Note: the PDK is modified. The flow below ran on IHP SG13G2 with a modified .lib file, in which the cells' delays, pin capacitances and power were randomly rescaled. The results are therefore not those of the original IHP SG13G2. The other PDK files (.lef, .gds, wire RC) are unchanged.

$ cat config.mk
export PLATFORM = ihp-sg13g2
export DESIGN_NAME = prog_loader
export DESIGN_NICKNAME = d
export VERILOG_FILES = /design/src/rtl/prog_loader.sv
export SDC_FILE = /design/constraint.sdc
export NUM_CORES = 1
export LEC_CHECK = 0
export ABC_CLOCK_PERIOD_IN_PS = 1430
export BUFFER_PORTS_ARGS = -buffer_cell sg13g2_buf_2
export CAP_MARGIN = 20
export CORE_AREA = 30 30 227 191
export CTS_CLUSTER_SIZE = 7
export DETAILED_ROUTE_END_ITERATION = 7
export DIE_AREA = 0 0 257 221
export GPL_ROUTABILITY_DRIVEN = 0
export LIB_FILES = /design/modified/sg13g2_stdcell_typ_1p20V_25C.lib
export PLACE_DENSITY = 0.72
export SLEW_MARGIN = 0
export SYNTH_ARGS = -nofsm -noshare
export SYNTH_HDL_FRONTEND = slang
export SYNTH_SLANG_ARGS = --single-unit
$ cat constraint.sdc
create_clock -name clk_100M -period 1.43 [get_ports clk_100M]
set_input_delay 0.286 -clock clk_100M [delete_from_list [all_inputs] [get_ports clk_100M]]
set_output_delay 0.286 -clock clk_100M [all_outputs]
set_load 0.005 [all_outputs]
$ cat src/rtl/prog_loader.sv
// prog_loader: packs a valid/ready byte stream into little-endian words, writes them to RAM and holds the CPU in reset until the image is loaded (optional PROG_LOADER_CHECKSUM_EN adds a trailing 32-bit checksum stage)
module prog_loader #(
  parameter logic [31:0] BASE_ADDR = 32'h0000_0000,
  parameter logic [31:0] MAX_WORDS = 32'd64
) (
  input  logic        clk_100M,
  input  logic        rst_n,
  input  logic        clk_en,
  input  logic        load_req,
  input  logic        rx_valid,
  input  logic [7:0]  rx_data,
  output logic        rx_ready,
  output logic        busy,
  output logic        mem_wr_en,
  output logic [31:0] mem_addr,
  output logic [31:0] mem_w_data,
  output logic        cpu_rst,
  output logic        err,
  output logic [15:0] words_done
);
`ifdef PROG_LOADER_CHECKSUM_EN
  typedef enum logic [2:0] {S_LEN, S_DATA, S_WRITE, S_CSUM, S_DONE, S_ERROR} state_t;
  localparam state_t S_TAIL = S_CSUM;
`else
  typedef enum logic [2:0] {S_LEN, S_DATA, S_WRITE, S_DONE, S_ERROR} state_t;
  localparam state_t S_TAIL = S_DONE;
`endif
  state_t      r_state, w_next;
  logic [1:0]  r_bidx;
  logic [31:0] r_word, r_count, r_addr, r_wdata;
  logic [15:0] r_words_done;
  logic        r_err;
  logic        w_take, w_fire, w_last_word;
  logic [31:0] w_full;
  logic        w_sum_ok;
  // w_take marks the 4th byte of a group; only meaningful in states that accept bytes
  assign w_take      = clk_en & rx_valid & (r_bidx == 2'd3);
  assign w_fire      = clk_en & rx_valid & rx_ready;
  assign w_full      = {rx_data, r_word[31:8]};
  assign w_last_word = ({16'd0, r_words_done} + 32'd1) == r_count;
  assign busy        = r_state != S_DONE;
  assign cpu_rst     = r_state != S_DONE;
  assign mem_wr_en   = r_state == S_WRITE;
  assign mem_addr    = r_addr;
  assign mem_w_data  = r_wdata;
  assign err         = r_err;
  assign words_done  = r_words_done;
`ifdef PROG_LOADER_CHECKSUM_EN
  logic [31:0] r_sum;
  assign w_sum_ok = w_full == r_sum;
  // running modulo-2^32 sum of every word written in this load
  always_ff @(posedge clk_100M or negedge rst_n)
    if (!rst_n) r_sum <= '0;
    else if (clk_en) begin
      if (r_state == S_WRITE) r_sum <= r_sum + r_wdata;
      if (w_next == S_LEN && r_state != S_LEN) r_sum <= '0;
    end
`else
  assign w_sum_ok = 1'b0;
`endif
  // state register
  always_ff @(posedge clk_100M or negedge rst_n)
    if (!rst_n) r_state <= S_LEN;
    else r_state <= w_next;
  // next-state and byte-acceptance decode
  always_comb begin
    w_next   = r_state;
    rx_ready = 1'b0;
    case (r_state)
      S_LEN: begin
        rx_ready = 1'b1;
        if (w_take) w_next = w_full == 32'd0 ? S_TAIL : (w_full > MAX_WORDS ? S_ERROR : S_DATA);
      end
      S_DATA: begin
        rx_ready = 1'b1;
        if (w_take) w_next = S_WRITE;
      end
      S_WRITE: if (clk_en) w_next = w_last_word ? S_TAIL : S_DATA;
`ifdef PROG_LOADER_CHECKSUM_EN
      S_CSUM: begin
        rx_ready = 1'b1;
        if (w_take) w_next = w_sum_ok ? S_DONE : S_ERROR;
      end
`endif
      S_DONE, S_ERROR: if (clk_en && load_req) w_next = S_LEN;
      default: w_next = S_LEN;
    endcase
  end
  // byte packing, write address/data, progress counter and sticky error
  always_ff @(posedge clk_100M or negedge rst_n)
    if (!rst_n) begin
      r_bidx       <= '0;
      r_word       <= '0;
      r_count      <= '0;
      r_addr       <= BASE_ADDR;
      r_wdata      <= '0;
      r_words_done <= '0;
      r_err        <= 1'b0;
    end else if (clk_en) begin
      if (w_fire) begin
        r_word <= w_full;
        r_bidx <= r_bidx + 2'd1;
      end
      if (r_state == S_LEN && w_take) r_count <= w_full;
      if (r_state == S_DATA && w_take) r_wdata <= w_full;
      if (r_state == S_WRITE) begin
        r_addr       <= r_addr + 32'd4;
        r_words_done <= r_words_done + 16'd1;
      end
      if (w_next == S_ERROR) r_err <= 1'b1;
      if (w_next == S_LEN && r_state != S_LEN) begin
        r_addr       <= BASE_ADDR;
        r_words_done <= '0;
        r_bidx       <= '0;
        r_err        <= 1'b0;
      end
    end
endmodule

$ cat ihp-sg13g2_excerpts/config.mk
# From ihp-sg13g2/config.mk (excerpt)
# The design's config.mk overrides what is set with ?=.
export DONT_USE_CELLS += \
sg13g2_lgcp_1 \
sg13g2_sighold \
sg13g2_slgcp_1 \
sg13g2_dfrbp_2
export IO_PLACER_V ?= Metal2
export IO_PLACER_H ?= Metal3
export MIN_ROUTING_LAYER    ?= Metal2
export MAX_ROUTING_LAYER    ?= Metal5
$ cat ihp-sg13g2_excerpts/tech.lef
# From ihp-sg13g2/lef/sg13g2_tech.lef (excerpt)
LAYER Metal1
  TYPE ROUTING ;
  DIRECTION HORIZONTAL ;
  PITCH 0.42 ;
  WIDTH 0.16 ;
END Metal1
LAYER Metal2
  TYPE ROUTING ;
  DIRECTION VERTICAL ;
  PITCH 0.48 ;
  WIDTH 0.20 ;
END Metal2
LAYER Metal3
  TYPE ROUTING ;
  DIRECTION HORIZONTAL ;
  PITCH 0.42 ;
  WIDTH 0.20 ;
END Metal3
LAYER Metal4
  TYPE ROUTING ;
  DIRECTION VERTICAL ;
  PITCH 0.48 ;
  WIDTH 0.20 ;
END Metal4
LAYER Metal5
  TYPE ROUTING ;
  DIRECTION HORIZONTAL ;
  PITCH 0.42 ;
  WIDTH 0.20 ;
END Metal5
# From ihp-sg13g2/lef/sg13g2_stdcell.lef (excerpt)
SITE CoreSite
  CLASS CORE ;
  SIZE 0.48 BY 3.78 ;
END CoreSite
$ cat ihp-sg13g2_excerpts/setRC.tcl
# From ihp-sg13g2/setRC.tcl (excerpt)
# kohm/um and pF/um, for estimates until the routed wires are extracted.
set_layer_rc -layer Metal2 -resistance 2.53519E-03 -capacitance 1.69121E-04
set_layer_rc -layer Metal3 -resistance 1.54329E-03 -capacitance 1.82832E-04
set_layer_rc -layer Metal4 -resistance 6.31424E-04 -capacitance 1.66454E-04
set_layer_rc -layer Metal5 -resistance 6.84051E-04 -capacitance 8.57431E-05
set_wire_rc -signal -resistance 2.07259E-03 -capacitance 1.73072E-04
set_wire_rc -clock -resistance 2.48603E-03 -capacitance 1.44812E-04
$ cat ihp-sg13g2_excerpts/modified/cells.lib
/* modified .lib: these are not the original PDK's values */
/* An excerpt, not the whole library; the values are the modified ones that the flow read. Cells:
   for some kinds of gate, the type with the most total area after synthesis of run 1. It also
   covers part of the worst setup path after synthesis of run 1. Some of that path's arcs have their
   delay table, with only the index points near the path's slews and loads. Where several tables fit
   an arc's edges, the slowest sets its delay; tables that set no delay on this path are left out.
   The other tables are samples, cut to their first index points. Everything else is left out. */
/* /design/modified/sg13g2_stdcell_typ_1p20V_25C.lib (modified) */
library (sg13g2_stdcell_typ_1p20V_25C) {
  delay_model : table_lookup;
  capacitive_load_unit (1,pf);
  leakage_power_unit : "1pW";
  time_unit : "1ns";
  voltage_unit : "1V";
  nom_voltage : 1.2;
  power_lut_template (POWER_7x7ds1) {
    variable_1 : input_transition_time;
    variable_2 : total_output_net_capacitance;
  }
  lu_table_template (TIMING_DELAY_7x7ds1) {
    variable_1 : input_net_transition;
    variable_2 : total_output_net_capacitance;
  }
  power_lut_template (passive_POWER_7x1ds1) {
    variable_1 : input_transition_time;
  }
  cell (sg13g2_a21oi_1) {
    area : 9.072;
    cell_leakage_power : 109.898;
    pin (Y) {
      direction : "output";
      function : "!((A1*A2)+B1)";
      max_capacitance : 0.3;
      timing () {
        related_pin : "A1";
        timing_sense : negative_unate;
        timing_type : combinational;
        cell_rise (TIMING_DELAY_7x7ds1) {
          index_1 ("0.0186, 0.0966");
          index_2 ("0.001, 0.0234, 0.039");
          values ( \
            "0.0379973, 0.144749, 0.217676", \
            "0.0588447, 0.171041, 0.244311" \
          );
        }
      }
    }
    pin (A1) {
      direction : "input";
      capacitance : 0.0030742;
      rise_capacitance : 0.00304564;
      fall_capacitance : 0.00310276;
    }
    pin (A2) {
      direction : "input";
      capacitance : 0.00311048;
      rise_capacitance : 0.00315774;
      fall_capacitance : 0.00306322;
    }
    pin (B1) {
      direction : "input";
      capacitance : 0.00293586;
      rise_capacitance : 0.00300778;
      fall_capacitance : 0.00286395;
    }
  }
  cell (sg13g2_and3_1) {
    area : 12.7008;
    cell_leakage_power : 108.53;
    pin (X) {
      direction : "output";
      function : "(A*B*C)";
      max_capacitance : 0.3;
      timing () {
        related_pin : "A";
        timing_sense : positive_unate;
        timing_type : combinational;
        cell_rise (TIMING_DELAY_7x7ds1) {
          index_1 ("0.0186, 0.0966");
          index_2 ("0.001, 0.0234");
          values ( \
            "0.0863044, 0.158888", \
            "0.116832, 0.189905" \
          );
        }
      }
    }
    pin (A) {
      direction : "input";
      capacitance : 0.00360072;
      rise_capacitance : 0.00359061;
      fall_capacitance : 0.00361082;
    }
    pin (B) {
      direction : "input";
      capacitance : 0.00357046;
      rise_capacitance : 0.00363027;
      fall_capacitance : 0.00351065;
    }
    pin (C) {
      direction : "input";
      capacitance : 0.00358192;
      rise_capacitance : 0.00365879;
      fall_capacitance : 0.00350506;
    }
  }
  cell (sg13g2_buf_1) {
    area : 7.2576;
    cell_leakage_power : 105.904;
    pin (X) {
      direction : "output";
      function : "A";
      max_capacitance : 0.3;
    }
    pin (A) {
      direction : "input";
      capacitance : 0.00285187;
      rise_capacitance : 0.00288884;
      fall_capacitance : 0.0028149;
    }
  }
  cell (sg13g2_buf_4) {
    area : 14.5152;
    pin (X) {
      direction : "output";
      function : "A";
      max_capacitance : 1.2;
      timing () {
        related_pin : "A";
        timing_sense : positive_unate;
        timing_type : combinational;
        cell_fall (TIMING_DELAY_7x7ds1) {
          index_1 ("0.0966, 0.174");
          index_2 ("0.001, 0.0936, 0.156");
          values ( \
            "0.0808745, 0.133695, 0.162506", \
            "0.100865, 0.155375, 0.184161" \
          );
        }
      }
    }
    pin (A) {
      direction : "input";
      capacitance : 0.00466471;
      rise_capacitance : 0.00486259;
      fall_capacitance : 0.00446684;
    }
  }
  cell (sg13g2_dfrbpq_1) {
    area : 48.9888;
    cell_leakage_power : 387.992;
    pin (Q) {
      direction : "output";
      function : "IQ";
      max_capacitance : 0.3;
      timing () {
        related_pin : "CLK";
        timing_sense : non_unate;
        timing_type : rising_edge;
        cell_rise (TIMING_DELAY_7x7ds1) {
          index_1 ("0.0186, 0.0966");
          index_2 ("0.001, 0.0234");
          values ( \
            "0.187574, 0.265867", \
            "0.23266, 0.311642" \
          );
        }
      }
    }
    pin (CLK) {
      direction : "input";
      capacitance : 0.00299125;
      rise_capacitance : 0.0032069;
      fall_capacitance : 0.00273967;
      internal_power () {
        rise_power (passive_POWER_7x1ds1) {
          index_1 ("0.0186, 0.0966, 0.174");
          values ( \
            "0.0117096, 0.0113001, 0.0113281" \
          );
        }
      }
    }
    pin (D) {
      direction : "input";
      capacitance : 0.00153319;
      rise_capacitance : 0.00152229;
      fall_capacitance : 0.0015441;
    }
    pin (RESET_B) {
      direction : "input";
      capacitance : 0.00549359;
      rise_capacitance : 0.00550432;
      fall_capacitance : 0.00548465;
    }
    ff (IQ,IQN) {
      clear : "RESET_B'";
      clocked_on : "CLK";
      next_state : "D";
    }
  }
  cell (sg13g2_inv_1) {
    area : 5.4432;
    cell_leakage_power : 61.1131;
    pin (Y) {
      direction : "output";
      function : "!(A)";
      max_capacitance : 0.3;
      timing () {
        related_pin : "A";
        timing_sense : negative_unate;
        timing_type : combinational;
        cell_rise (TIMING_DELAY_7x7ds1) {
          index_1 ("0.0186, 0.0966");
          index_2 ("0.001, 0.0234, 0.039");
          values ( \
            "0.0172743, 0.0713134, 0.107635", \
            "0.0334601, 0.106998, 0.144767" \
          );
        }
      }
    }
    pin (A) {
      direction : "input";
      capacitance : 0.00318287;
      rise_capacitance : 0.00324031;
      fall_capacitance : 0.00312544;
    }
  }
  cell (sg13g2_mux2_1) {
    area : 18.144;
    cell_leakage_power : 234.022;
    pin (X) {
      direction : "output";
      function : "(!S*A0)+(S*A1)";
      max_capacitance : 0.3;
      timing () {
        related_pin : "A0";
        timing_sense : positive_unate;
        timing_type : combinational;
        cell_rise (TIMING_DELAY_7x7ds1) {
          index_1 ("0.0186, 0.0966, 0.174");
          index_2 ("0.001, 0.0234");
          values ( \
            "0.0738744, 0.139909", \
            "0.107082, 0.173428", \
            "0.12968, 0.196861" \
          );
        }
      }
      internal_power () {
        related_pin : "S";
        rise_power (POWER_7x7ds1) {
          index_1 ("0.0186, 0.0966, 0.174");
          index_2 ("0.001, 0.0234, 0.039");
          values ( \
            "0.00862293, 0.0089845, 0.00901063", \
            "0.00853616, 0.00887939, 0.00893487", \
            "0.00850652, 0.00878249, 0.00884101" \
          );
        }
      }
    }
    pin (A0) {
      direction : "input";
      capacitance : 0.00286397;
      rise_capacitance : 0.0029077;
      fall_capacitance : 0.00282022;
    }
    pin (A1) {
      direction : "input";
      capacitance : 0.00297115;
      rise_capacitance : 0.00301471;
      fall_capacitance : 0.00292759;
    }
    pin (S) {
      direction : "input";
      capacitance : 0.00520182;
      rise_capacitance : 0.00524949;
      fall_capacitance : 0.00515415;
    }
  }
  cell (sg13g2_nand3_1) {
    area : 9.072;
    cell_leakage_power : 81.0819;
    pin (Y) {
      direction : "output";
      function : "!(A*B*C)";
      max_capacitance : 0.3;
    }
    pin (A) {
      direction : "input";
      capacitance : 0.00302376;
      rise_capacitance : 0.00306153;
      fall_capacitance : 0.00298599;
    }
    pin (B) {
      direction : "input";
      capacitance : 0.00315996;
      rise_capacitance : 0.00327066;
      fall_capacitance : 0.00304927;
    }
    pin (C) {
      direction : "input";
      capacitance : 0.00312813;
      rise_capacitance : 0.00325526;
      fall_capacitance : 0.00300099;
    }
  }
  cell (sg13g2_nand3b_1) {
    area : 12.7008;
    pin (Y) {
      direction : "output";
      function : "!(!A_N*B*C)";
      max_capacitance : 0.3;
      timing () {
        related_pin : "B";
        timing_sense : negative_unate;
        timing_type : combinational;
        cell_fall (TIMING_DELAY_7x7ds1) {
          index_1 ("0.0186, 0.0966, 0.174, 0.3294");
          index_2 ("0.001, 0.0234");
          values ( \
            "0.0567938, 0.194344", \
            "0.0818382, 0.228198", \
            "0.0989961, 0.25961", \
            "0.1225, 0.313827" \
          );
        }
      }
    }
    pin (A_N) {
      direction : "input";
      capacitance : 0.00233369;
      rise_capacitance : 0.00236515;
      fall_capacitance : 0.00230222;
    }
    pin (B) {
      direction : "input";
      capacitance : 0.00312174;
      rise_capacitance : 0.00323273;
      fall_capacitance : 0.00301075;
    }
    pin (C) {
      direction : "input";
      capacitance : 0.00313933;
      rise_capacitance : 0.00326671;
      fall_capacitance : 0.00301196;
    }
  }
  cell (sg13g2_nor2_1) {
    area : 7.2576;
    cell_leakage_power : 67.9973;
    pin (Y) {
      direction : "output";
      function : "!(A+B)";
      max_capacitance : 0.3;
    }
    pin (A) {
      direction : "input";
      capacitance : 0.00285824;
      rise_capacitance : 0.00283145;
      fall_capacitance : 0.00288503;
    }
    pin (B) {
      direction : "input";
      capacitance : 0.00274392;
      rise_capacitance : 0.0028132;
      fall_capacitance : 0.00267462;
    }
  }
  cell (sg13g2_nor4_1) {
    area : 10.8864;
    pin (Y) {
      direction : "output";
      function : "!(A+B+C+D)";
      max_capacitance : 0.3;
      timing () {
        related_pin : "C";
        timing_sense : negative_unate;
        timing_type : combinational;
        cell_rise (TIMING_DELAY_7x7ds1) {
          index_1 ("0.0186, 0.0966, 0.174");
          index_2 ("0.001, 0.0234");
          values ( \
            "0.0849393, 0.317157", \
            "0.105762, 0.339637", \
            "0.120536, 0.360935" \
          );
        }
      }
    }
    pin (A) {
      direction : "input";
      capacitance : 0.00280754;
      rise_capacitance : 0.00277526;
      fall_capacitance : 0.00283982;
    }
    pin (B) {
      direction : "input";
      capacitance : 0.00282282;
      rise_capacitance : 0.00281424;
      fall_capacitance : 0.00283139;
    }
    pin (C) {
      direction : "input";
      capacitance : 0.00279399;
      rise_capacitance : 0.002807;
      fall_capacitance : 0.00278097;
    }
    pin (D) {
      direction : "input";
      capacitance : 0.00266263;
      rise_capacitance : 0.00274899;
      fall_capacitance : 0.00257629;
    }
  }
  cell (sg13g2_o21ai_1) {
    area : 9.072;
    cell_leakage_power : 183.628;
    pin (Y) {
      direction : "output";
      function : "!((A1+A2)*B1)";
      max_capacitance : 0.3;
      timing () {
        related_pin : "B1";
        timing_sense : negative_unate;
        timing_type : combinational;
        when : "(!A1 * A2)";
        cell_rise (TIMING_DELAY_7x7ds1) {
          index_1 ("0.0186, 0.0966");
          index_2 ("0.001, 0.0234, 0.039");
          values ( \
            "0.0330262, 0.130867, 0.19675", \
            "0.0629899, 0.185543, 0.252858" \
          );
        }
      }
      internal_power () {
        related_pin : "B1";
        rise_power (POWER_7x7ds1) {
          index_1 ("0.0186, 0.0966, 0.174");
          index_2 ("0.001, 0.0234, 0.039");
          values ( \
            "0.00107021, 0.00139475, 0.00138993", \
            "0.000973288, 0.00124559, 0.00127022", \
            "0.00106699, 0.00115418, 0.00124035" \
          );
        }
      }
    }
    pin (A1) {
      direction : "input";
      capacitance : 0.00475389;
      rise_capacitance : 0.00488449;
      fall_capacitance : 0.00462328;
    }
    pin (A2) {
      direction : "input";
      capacitance : 0.00471025;
      rise_capacitance : 0.00497383;
      fall_capacitance : 0.00444666;
    }
    pin (B1) {
      direction : "input";
      capacitance : 0.00452558;
      rise_capacitance : 0.00465246;
      fall_capacitance : 0.00439869;
    }
  }
  cell (sg13g2_or3_1) {
    area : 12.7008;
    cell_leakage_power : 140.211;
    pin (X) {
      direction : "output";
      function : "(A+B+C)";
      max_capacitance : 0.3;
      timing () {
        related_pin : "A";
        timing_sense : positive_unate;
        timing_type : combinational;
        cell_rise (TIMING_DELAY_7x7ds1) {
          index_1 ("0.0186, 0.0966, 0.174");
          index_2 ("0.001, 0.0234, 0.039");
          values ( \
            "0.0574552, 0.117655, 0.156557", \
            "0.0938434, 0.154395, 0.193261", \
            "0.118583, 0.180106, 0.218938" \
          );
        }
      }
    }
    pin (A) {
      direction : "input";
      capacitance : 0.00243858;
      rise_capacitance : 0.00244852;
      fall_capacitance : 0.00242864;
    }
    pin (B) {
      direction : "input";
      capacitance : 0.00237597;
      rise_capacitance : 0.00241052;
      fall_capacitance : 0.00234143;
    }
    pin (C) {
      direction : "input";
      capacitance : 0.0022589;
      rise_capacitance : 0.00234943;
      fall_capacitance : 0.00216837;
    }
  }
  cell (sg13g2_tielo) {
    area : 7.2576;
    cell_leakage_power : 83.8796;
    pin (L_LO) {
      direction : "output";
      function : "0";
    }
  }
  cell (sg13g2_xnor2_1) {
    area : 14.5152;
    cell_leakage_power : 268.778;
    pin (Y) {
      direction : "output";
      function : "!(A^B)";
      max_capacitance : 0.3;
      timing () {
        related_pin : "A";
        timing_sense : non_unate;
        timing_type : combinational;
        cell_rise (TIMING_DELAY_7x7ds1) {
          index_1 ("0.0186, 0.0966");
          index_2 ("0.001, 0.0234, 0.039");
          values ( \
            "0.0571159, 0.195736, 0.290164", \
            "0.0860347, 0.229512, 0.324323" \
          );
        }
      }
    }
    pin (A) {
      direction : "input";
      capacitance : 0.00612775;
      rise_capacitance : 0.00616393;
      fall_capacitance : 0.00609157;
    }
    pin (B) {
      direction : "input";
      capacitance : 0.00554626;
      rise_capacitance : 0.00556947;
      fall_capacitance : 0.00552304;
    }
  }
}
Results with the modified .lib:
== Use of the excerpt's cells after synthesis of run 1 ==
{| class="wikitable"
|+ Instances and area
! library cell !! count !! area (sq um)
|-
| dfrbpq_1 || 140 || 6858.4
|-
| mux2_1 || 90 || 1633.0
|-
| o21ai_1 || 43 || 390.1
|-
| nand3_1 || 34 || 308.4
|-
| nor2_1 || 42 || 304.8
|-
| a21oi_1 || 24 || 217.7
|-
| xnor2_1 || 15 || 217.7
|-
| buf_1 || 28 || 203.2
|-
| nor4_1 || 18 || 196.0
|-
| inv_1 || 22 || 119.8
|-
| and3_1 || 8 || 101.6
|-
| or3_1 || 4 || 50.8
|-
| nand3b_1 || 3 || 38.1
|-
| buf_4 || 1 || 14.5
|-
| tielo || 1 || 7.3
|-
| types not in the excerpt (17) || 156 || 1572.9
|-
| total || 629 || 12234.3
|}

== Cell delays on the worst setup path before layout of run 1 ==
Ideal clock, no wire load.

* Kind: flip-flop to flip-flop
* Clock arrival at the launching flip-flop: 0.0000 ns

{| class="wikitable"
|+ Arc by arc
! library cell !! pins !! edge in and out !! input slew (ns) !! fanout !! load (pF) !! arc delay (ns) !! output arrival (ns)
|-
| dfrbpq_1 || CLK->Q || rise->rise || 0.0000 || 6 || 0.0227 || 0.2526 || 0.2526
|-
| nand4_1 || B->Y || rise->fall || 0.1207 || 2 || 0.0055 || 0.1416 || 0.3943
|-
| nor4_1 || C->Y || fall->rise || 0.1137 || 3 || 0.0100 || 0.2032 || 0.5975
|-
| nand4_1 || B->Y || rise->fall || 0.2008 || 1 || 0.0045 || 0.1527 || 0.7502
|-
| buf_4 || A->X || fall->fall || 0.1090 || 9 || 0.0318 || 0.1018 || 0.8520
|-
| nor4_2 || B->Y || fall->rise || 0.0336 || 3 || 0.0125 || 0.1568 || 1.0088
|-
| nand3b_1 || B->Y || rise->fall || 0.1525 || 1 || 0.0044 || 0.1180 || 1.1268
|-
| o21ai_1 || B1->Y || fall->rise || 0.0790 || 1 || 0.0015 || 0.0590 || 1.1857
|}

* Arrival time: 1.1857 ns
* Required time: 1.2721 ns
* Path slack: 0.0864 ns

Results with the modified .lib:
==> impl_metrics.env, run 1 <==
export IMPL_run_status="finished, violations left"
export IMPL_failed_checks="max-fanout violations"
export IMPL_area_growth_pct=26.47
export IMPL_hold_worst_slack_ns=0.1621
export IMPL_drv_fanout=1
export IMPL_grt_max_degree=17
export IMPL_maxCapViolCount=0
export IMPL_hp_class="primary input to flip-flop"
export IMPL_global_route_overflow_total=0
export IMPL_critical_path_max_stage_delay_ns=0.21
export IMPL_hold_viol_final=0
export IMPL_synthDominantCellAreaShare=0.5606
export IMPL_average_footprint_of_a_synthesized_cell_sq_um=19.45
export IMPL_postSynthRegisterBits=140
export IMPL_cp_data_required_time_ns=1.59
export IMPL_clock_latency_reported_for_the_late_side_of_the_worst_skew_pair_ns=0.32
export IMPL_cts_bufs_inserted=49
export IMPL_ir_drop_uv=21310
export IMPL_synth_area_leader_cell="sg13g2_dfrbpq_1"
export IMPL_drt_wirelength_per_cell_microns=30.52
export IMPL_clock_sinks=140
export IMPL_pin_count=98
export IMPL_floorplan_tapcells=0
export IMPL_ctsHoldBuffers=0
export IMPL_place_port_buffers=95
export IMPL_ys_top_cells_by_area="sg13g2_dfrbpq_1 (56%), sg13g2_mux2_1 (13%), sg13g2_o21ai_1 (3.2%)"
export IMPL_highest_clock_rate_ghz=0.7233
export IMPL_tightest_slew_ns=0.2123
export IMPL_layout_drive_gt1_share=0.2189
export IMPL_max_slew_margin_rel=0.9153
export IMPL_row_count=42
export IMPL_rr_startpoint="mem_addr[10]"
export IMPL_setup_tns_ns=0
export IMPL_syn_area_sq_mm=0.01223
export IMPL_type_of_element_capturing_the_critical_path="flip-flop"
export IMPL_dr_total_vias=5439
export IMPL_synth_warnings=1
export IMPL_ordered_cell_list_for_the_critical_path="nand4_1, buf_2, nor4_2, buf_2, nand4_1, buf_4, nor4_2, nand3b_1, o21ai_1"
export IMPL_cts_tree="done"
export IMPL_route_detailed_drc=0
export IMPL_grtUsageTotal=0.06172
export IMPL_worstSetupStartpoint="mem_addr[10]"
export IMPL_firstDrtPassIters=4
export IMPL_total_power_divided_by_cell_area_mw_per_mm2=1018
export IMPL_synth_ff_type="sg13g2_dfrbpq_1"
export IMPL_drt_initial_drc_count=236
export IMPL_die_w_microns=257
export IMPL_average_via_count_per_standard_cell=6.202
export IMPL_grt_setup_unrepaired="true"
export IMPL_clock_tree_buffer_depth=3
export IMPL_setup_viol=0
export IMPL_hold_path_startpoint="clk_en"
export IMPL_timing_critical_path_from_type="flip-flop"
export IMPL_core_area_sq_mm=0.03117
export IMPL_first_global_vias=5577
export IMPL_worst_ep_arrival_time_ns=1.54
export IMPL_final_period_utilization=0.9669
export IMPL_ys_seq_area_frac=0.5606
export IMPL_category_of_the_most_critical_setup_path="flip-flop to flip-flop"
export IMPL_detail_route_wirelength_microns=26760
export IMPL_clk_root_buffer_cell="sg13g2_buf_8"
export IMPL_h_tree_depth=5
export IMPL_initial_antenna_violation_count=0
export IMPL_post_layout_net_count=880
export IMPL_final_clock_skew_ns=0.008398
export IMPL_yosysUniqueCellTypes=32
export IMPL_grt_pass1_wl_microns=39860
export IMPL_p_leak_nw=1460
export IMPL_n_antenna_cell=0
export IMPL_die_area_sq_mm=0.05680
export IMPL_post_layout_total_power_w=0.01575
export IMPL_floorplan_initialDensity=0.3925
export IMPL_cpMaxStageDelayCell="sg13g2_dfrbpq_1"
export IMPL_finalWorstPathRequiredPeriod_ns=1.383
export IMPL_cts_reportedPaths_clkPinSlew_ns=0.02
export IMPL_place_hpwl_microns=20560
export IMPL_antenna_violating_nets_post_route=0
export IMPL_finalMaxSlewViolations=0
export IMPL_crit_path_max_fanout=8
export IMPL_dieHeight_microns=221
export IMPL_syn_inst=629
==> logic make-up (layout without fill, tap and decap cells) <==
family | Yosys count | count (layout) | share of synthesized area
AO/OA/AOI/OAI | 85 | 85 | 0.06836
XOR/XNOR | 24 | 24 | 0.02847
buffers and inverters | 67 | 314 | 0.03945
flip-flops | 140 | 140 | 0.5606
multiplexers | 90 | 90 | 0.1335
other | 1 | 2 | 0.0005932
AND/OR/NAND/NOR | 222 | 222 | 0.1691
==> layout by cell type, fill, tap and decap left out, types with 14 or more instances in the layout <==
cell type,n
sg13g2_dfrbpq_1,135
sg13g2_buf_2,119
sg13g2_buf_1,108
sg13g2_mux2_1,90
sg13g2_o21ai_1,43
sg13g2_nor2_1,42
sg13g2_buf_8,36
sg13g2_inv_1,34
sg13g2_nand3_1,34
sg13g2_nand2_1,33
sg13g2_a21oi_1,24
sg13g2_nor3_1,21
sg13g2_nand4_1,16
sg13g2_buf_16,16
sg13g2_xnor2_1,15
sg13g2_nor4_1,14
==> report_power, final <==
part	internal (W)	switching [W]
Sequential	0.00741	0.000629
Clock	0.00374	0.00163
Combinational	0.00121	0.00114
Total	0.0124	0.00340
==> synth_stat cells (4+ instances only) <==
| cell | n |
|---|---|
| sg13g2_inv_1 | 22 |
| sg13g2_buf_1 | 28 |
| sg13g2_nand3_1 | 34 |
| sg13g2_dfrbpq_1 | 140 |
| sg13g2_a221oi_1 | 4 |
| sg13g2_nand4_1 | 16 |
| sg13g2_nor2b_1 | 8 |
| sg13g2_a21o_1 | 10 |
| sg13g2_xor2_1 | 9 |
| sg13g2_and4_1 | 4 |
| sg13g2_nand2_1 | 34 |
| sg13g2_nand2b_1 | 8 |
| sg13g2_nor2_1 | 42 |
| sg13g2_mux2_1 | 90 |
| sg13g2_and2_1 | 9 |
| sg13g2_nor3_1 | 22 |
| sg13g2_o21ai_1 | 43 |
| sg13g2_or3_1 | 4 |
| sg13g2_a22oi_1 | 4 |
| sg13g2_a21oi_1 | 24 |
| sg13g2_and3_1 | 8 |
| sg13g2_buf_2 | 16 |
| sg13g2_or2_1 | 5 |
| sg13g2_nor4_1 | 18 |
| sg13g2_xnor2_1 | 15 |
==> final cells by class <==
| class | count | area (sq um) |
|---|---|---|
| fill | 1750 | 15690 |
| sequential | 140 | 6868 |
| multi-input combinational | 421 | 4953 |
| timing repair buffer | 231 | 1949 |
| clock buffer | 49 | 1504 |
| inverter | 22 | 119.8 |
| clock inverter | 12 | 65.32 |
| tie | 2 | 14.52 |
==> sequential cells by signal, indices dropped and copies added (netlist names) <==
name,flops
r_state,3
r_bidx,2
mem_w_data,32
r_word,24
mem_addr,30
words_done,16
r_count,32
err,1
==> per-layer routing <==
layer	wire (microns)	share of wire	GRT usage
Metal3	12340	0.46	0.1063
Metal4	387	0.014	0
Metal2	14040	0.52	0.1442
Metal5	0	0	0
==> metrics by stage <==
stage               area [sq um]  setup WS [ns]  std cells  utilization
floorplan                  12240        0.08637        630            -
global placement           13760        0.01117        808       0.4415
CTS                        15340        0.01437        869       0.4920
detailed placement         13760       0.008856        808       0.4415
finish                     15470        0.04740        877       0.4964
global route               15470       -0.03760        877       0.4964
==> repair_timing <==
item                                    in CTS  in global routing
cloned                                       0                  0
hold endpoints to repair                     0                  0
pin swaps                                    1                 14
resized for setup                            2                 15
endpoints found under the setup margin       4                 40
setup buffers                                0                  8
==> final timing paths <==
kind                       slack [ns]  depth (start not counted)            end
hold / removal                   0.16                          3            err
min in group asynchronous        0.34                          2  words_done[9]
setup / recovery                 0.05                          9   mem_addr[31]
setup reg to reg                 0.05                          9   mem_addr[31]
hold reg to reg                  0.32                          2            err
max in group asynchronous        0.75                          3     r_word[17]
==> critical path: cells and delay by family, from the launching register on <==
kind	cells	cell delay, ns
AO/OA/AOI/OAI	1	0.06
buffers and inverters	3	0.30
flip-flops	1	0.21
AND/OR/NAND/NOR	5	0.67
Power figures use the tool's default switching activity.
==> run 2: changes to the inputs <==
CORE_AREA = 30 30 195 166   (was 30 30 227 191)
DIE_AREA = 0 0 225 196   (was 0 0 257 221)
PLACE_DENSITY = 0.92   (was 0.72)
Results with the modified .lib:
==> run 2 against run 1 <==
Net effect: the flow still finishes with violations (max-fanout violations); setup slack got worse by 0.044 ns; power increased by 0.69%; hold slack improved by 0.00090 ns; global-route usage increased by 2.0 points; non-clock buffer count increased by 3; final area increased by 0.48%; fmax decreased by 3.1%; die area decreased by 22%; via count increased by 7.3%; largest cell class unchanged; largest power group unchanged.
==> impl_metrics.env, run 2 (synthesis gave the netlist of run 1 again) <==
export IMPL_max_slew_margin_rel=0.8937
export IMPL_ctsHoldBuffers=0
export IMPL_area_growth_pct=27.08
export IMPL_clock_tree_buffer_depth=3
export IMPL_detail_route_wirelength_microns=28070
export IMPL_initial_antenna_violation_count=0
export IMPL_total_switching_power_w=0.003489
export IMPL_worst_reg2reg_path_endpoint="r_state[1]"
export IMPL_grt_max_degree=17
export IMPL_top_library_cells_by_usage_in_the_layout_fill_and_taps_aside="sg13g2_dfrbpq_1 (134), sg13g2_buf_1 (114), sg13g2_buf_2 (108)"
export IMPL_die_area_sq_mm=0.04410
export IMPL_die_w_microns=225
export IMPL_failed_checks="max-fanout violations"
export IMPL_cts_reportedPaths_clkPinSlew_ns=0.02
export IMPL_p_leak_nw=652.1
export IMPL_drv_fanout=1
export IMPL_firstDrtPassIters=4
export IMPL_category_of_the_most_critical_setup_path="flip-flop to flip-flop"
export IMPL_final_core_util=0.7138
export IMPL_clock_latency_reported_for_the_late_side_of_the_worst_skew_pair_ns=0.32
export IMPL_hold_viol_final=0
export IMPL_mostFrequentLayoutCell="sg13g2_dfrbpq_1"
export IMPL_place_port_buffers=95
export IMPL_reg2reg_depth=8
export IMPL_worst_ep_arrival_time_ns=1.60
export IMPL_n_antenna_cell=0
export IMPL_route_detailed_drc=0
export IMPL_min_delay_worst_endpoint="err"
export IMPL_reg2reg_slack_ns=0.003
export IMPL_clk_root_buffer_cell="sg13g2_buf_8"
export IMPL_maxCapViolCount=0
export IMPL_highest_clock_rate_ghz=0.7008
export IMPL_finalWorstPathRequiredPeriod_ns=1.427
export IMPL_min_delay_path_depth=3
export IMPL_floorplan_tapcells=0
export IMPL_average_via_count_per_standard_cell=6.630
export IMPL_floorplan_initialDensity=0.5617
export IMPL_placed_area_sq_mm=0.01374
export IMPL_p_clk_frac=0.338
export IMPL_timing_critical_path_from_type="flip-flop"
export IMPL_p_int_w=0.01237
export IMPL_total_power_divided_by_cell_area_mw_per_mm2=1020
export IMPL_grt_pass1_wl_microns=42220
export IMPL_antenna_violating_nets_post_route=0
export IMPL_post_layout_net_count=883
export IMPL_drt_wirelength_per_cell_microns=31.90
export IMPL_type_of_element_capturing_the_critical_path="flip-flop"
export IMPL_final_clock_skew_ns=0.009621
export IMPL_setup_viol=0
export IMPL_pin_count=98
export IMPL_tightest_slew_ns=0.2664
export IMPL_post_layout_total_power_w=0.01586
export IMPL_row_count=35
export IMPL_final_period_utilization=0.9979
export IMPL_sequentialPowerShare=0.512
export IMPL_cts_tree="done"
export IMPL_drt_initial_drc_count=460
export IMPL_run_status="finished, violations left"
export IMPL_rr_startpoint="words_done[2]"
export IMPL_layout_drive_gt1_share=0.2125
export IMPL_hold_worst_slack_ns=0.1630
export IMPL_dieHeight_microns=196
export IMPL_p_sw_frac=0.2200
export IMPL_finalMaxSlewViolations=0
export IMPL_ir_drop_uv=32520
export IMPL_first_global_vias=5814
export IMPL_global_route_overflow_total=0
export IMPL_core_area_sq_mm=0.02178
export IMPL_final_cell_area_sq_mm=0.01555
export IMPL_cp_data_required_time_ns=1.60
export IMPL_crit_path_max_fanout=5
export IMPL_clock_sinks=140
export IMPL_dr_total_vias=5834
export IMPL_grtUsageTotal=0.08189
export IMPL_hold_path_startpoint="clk_en"
export IMPL_hp_class="primary input to flip-flop"
export IMPL_place_hpwl_microns=20240
export IMPL_cts_bufs_inserted=49
export IMPL_combinationalPowerShare=0.150
export IMPL_grt_setup_unrepaired="true"
export IMPL_h_tree_depth=5
## run 2: final cells by class
cell class | instances | area (sq um)
Inverter | 22 | 119.8
Clock inverter | 12 | 65.32
Multi-Input combinational cell | 421 | 4930
Sequential cell | 140 | 6869
Timing Repair Buffer | 234 | 2045
Fill cell | 867 | 6234
Tie cell | 2 | 14.52
Clock buffer | 49 | 1504
## run 2: worst max-delay path: stages, from the launching register on
cell and delay, ns:
sg13g2_dfrbpq_2 0.24, sg13g2_nand4_1 0.13, sg13g2_buf_1 0.09, sg13g2_buf_1 0.10
sg13g2_nor3_1 0.24, sg13g2_and4_1 0.21, sg13g2_nor4_1 0.05, sg13g2_a221oi_1 0.11
sg13g2_a21o_1 0.12
## run 2: power by group through the flow
stage                     clock network, W  logic [W]  registers [W]
after floorplan                          0    0.00132        0.00790
after global placement                   0    0.00215        0.00807
after detailed placement                 0    0.00227        0.00812
after CTS                          0.00536    0.00233        0.00811
after global routing               0.00557    0.00258        0.00822
final                              0.00537    0.00238        0.00812
## run 2: repair_timing
| action | 4_1_cts | 5_1_grt |
|---|---|---|
| pin swaps | 4 | 16 |
| endpoints found under the setup margin | 16 | 38 |
| gates cloned | 0 | 0 |
| setup buffers | 3 | 15 |
| resized for setup | 4 | 17 |
## run 2: worst max path at each step
stage                     slack [ns]           end  cells after the start           from
after floorplan                 0.09  mem_addr[31]                      7   mem_addr[11]
after global placement        -0.007    r_state[1]                      8         clk_en
after detailed placement       -0.08  mem_addr[31]                      8   mem_addr[13]
after CTS                     -0.007  mem_addr[31]                     10   mem_addr[10]
after global routing           -0.12  mem_addr[28]                     10   mem_addr[12]
final                          0.003    r_state[1]                      8  words_done[2]
## run 2: stage by stage
stage | instances | setup slack (ns) | setup TNS [ns]
floorplan | 630 | 0.08637 | 0
global placement | 801 | -0.006744 | -0.006744
detailed placement | 801 | -0.07967 | -0.1196
CTS | 865 | -0.007316 | -0.007316
global route | 880 | -0.1191 | -0.4577
finish | 880 | 0.002996 | 0
## run 2: routing by layer
metal / global-route usage / wire, microns
Metal2: 0.2102 / 14950
Metal5: 0 / 6
Metal3: 0.1256 / 11860
Metal4: 0.0007794 / 1257
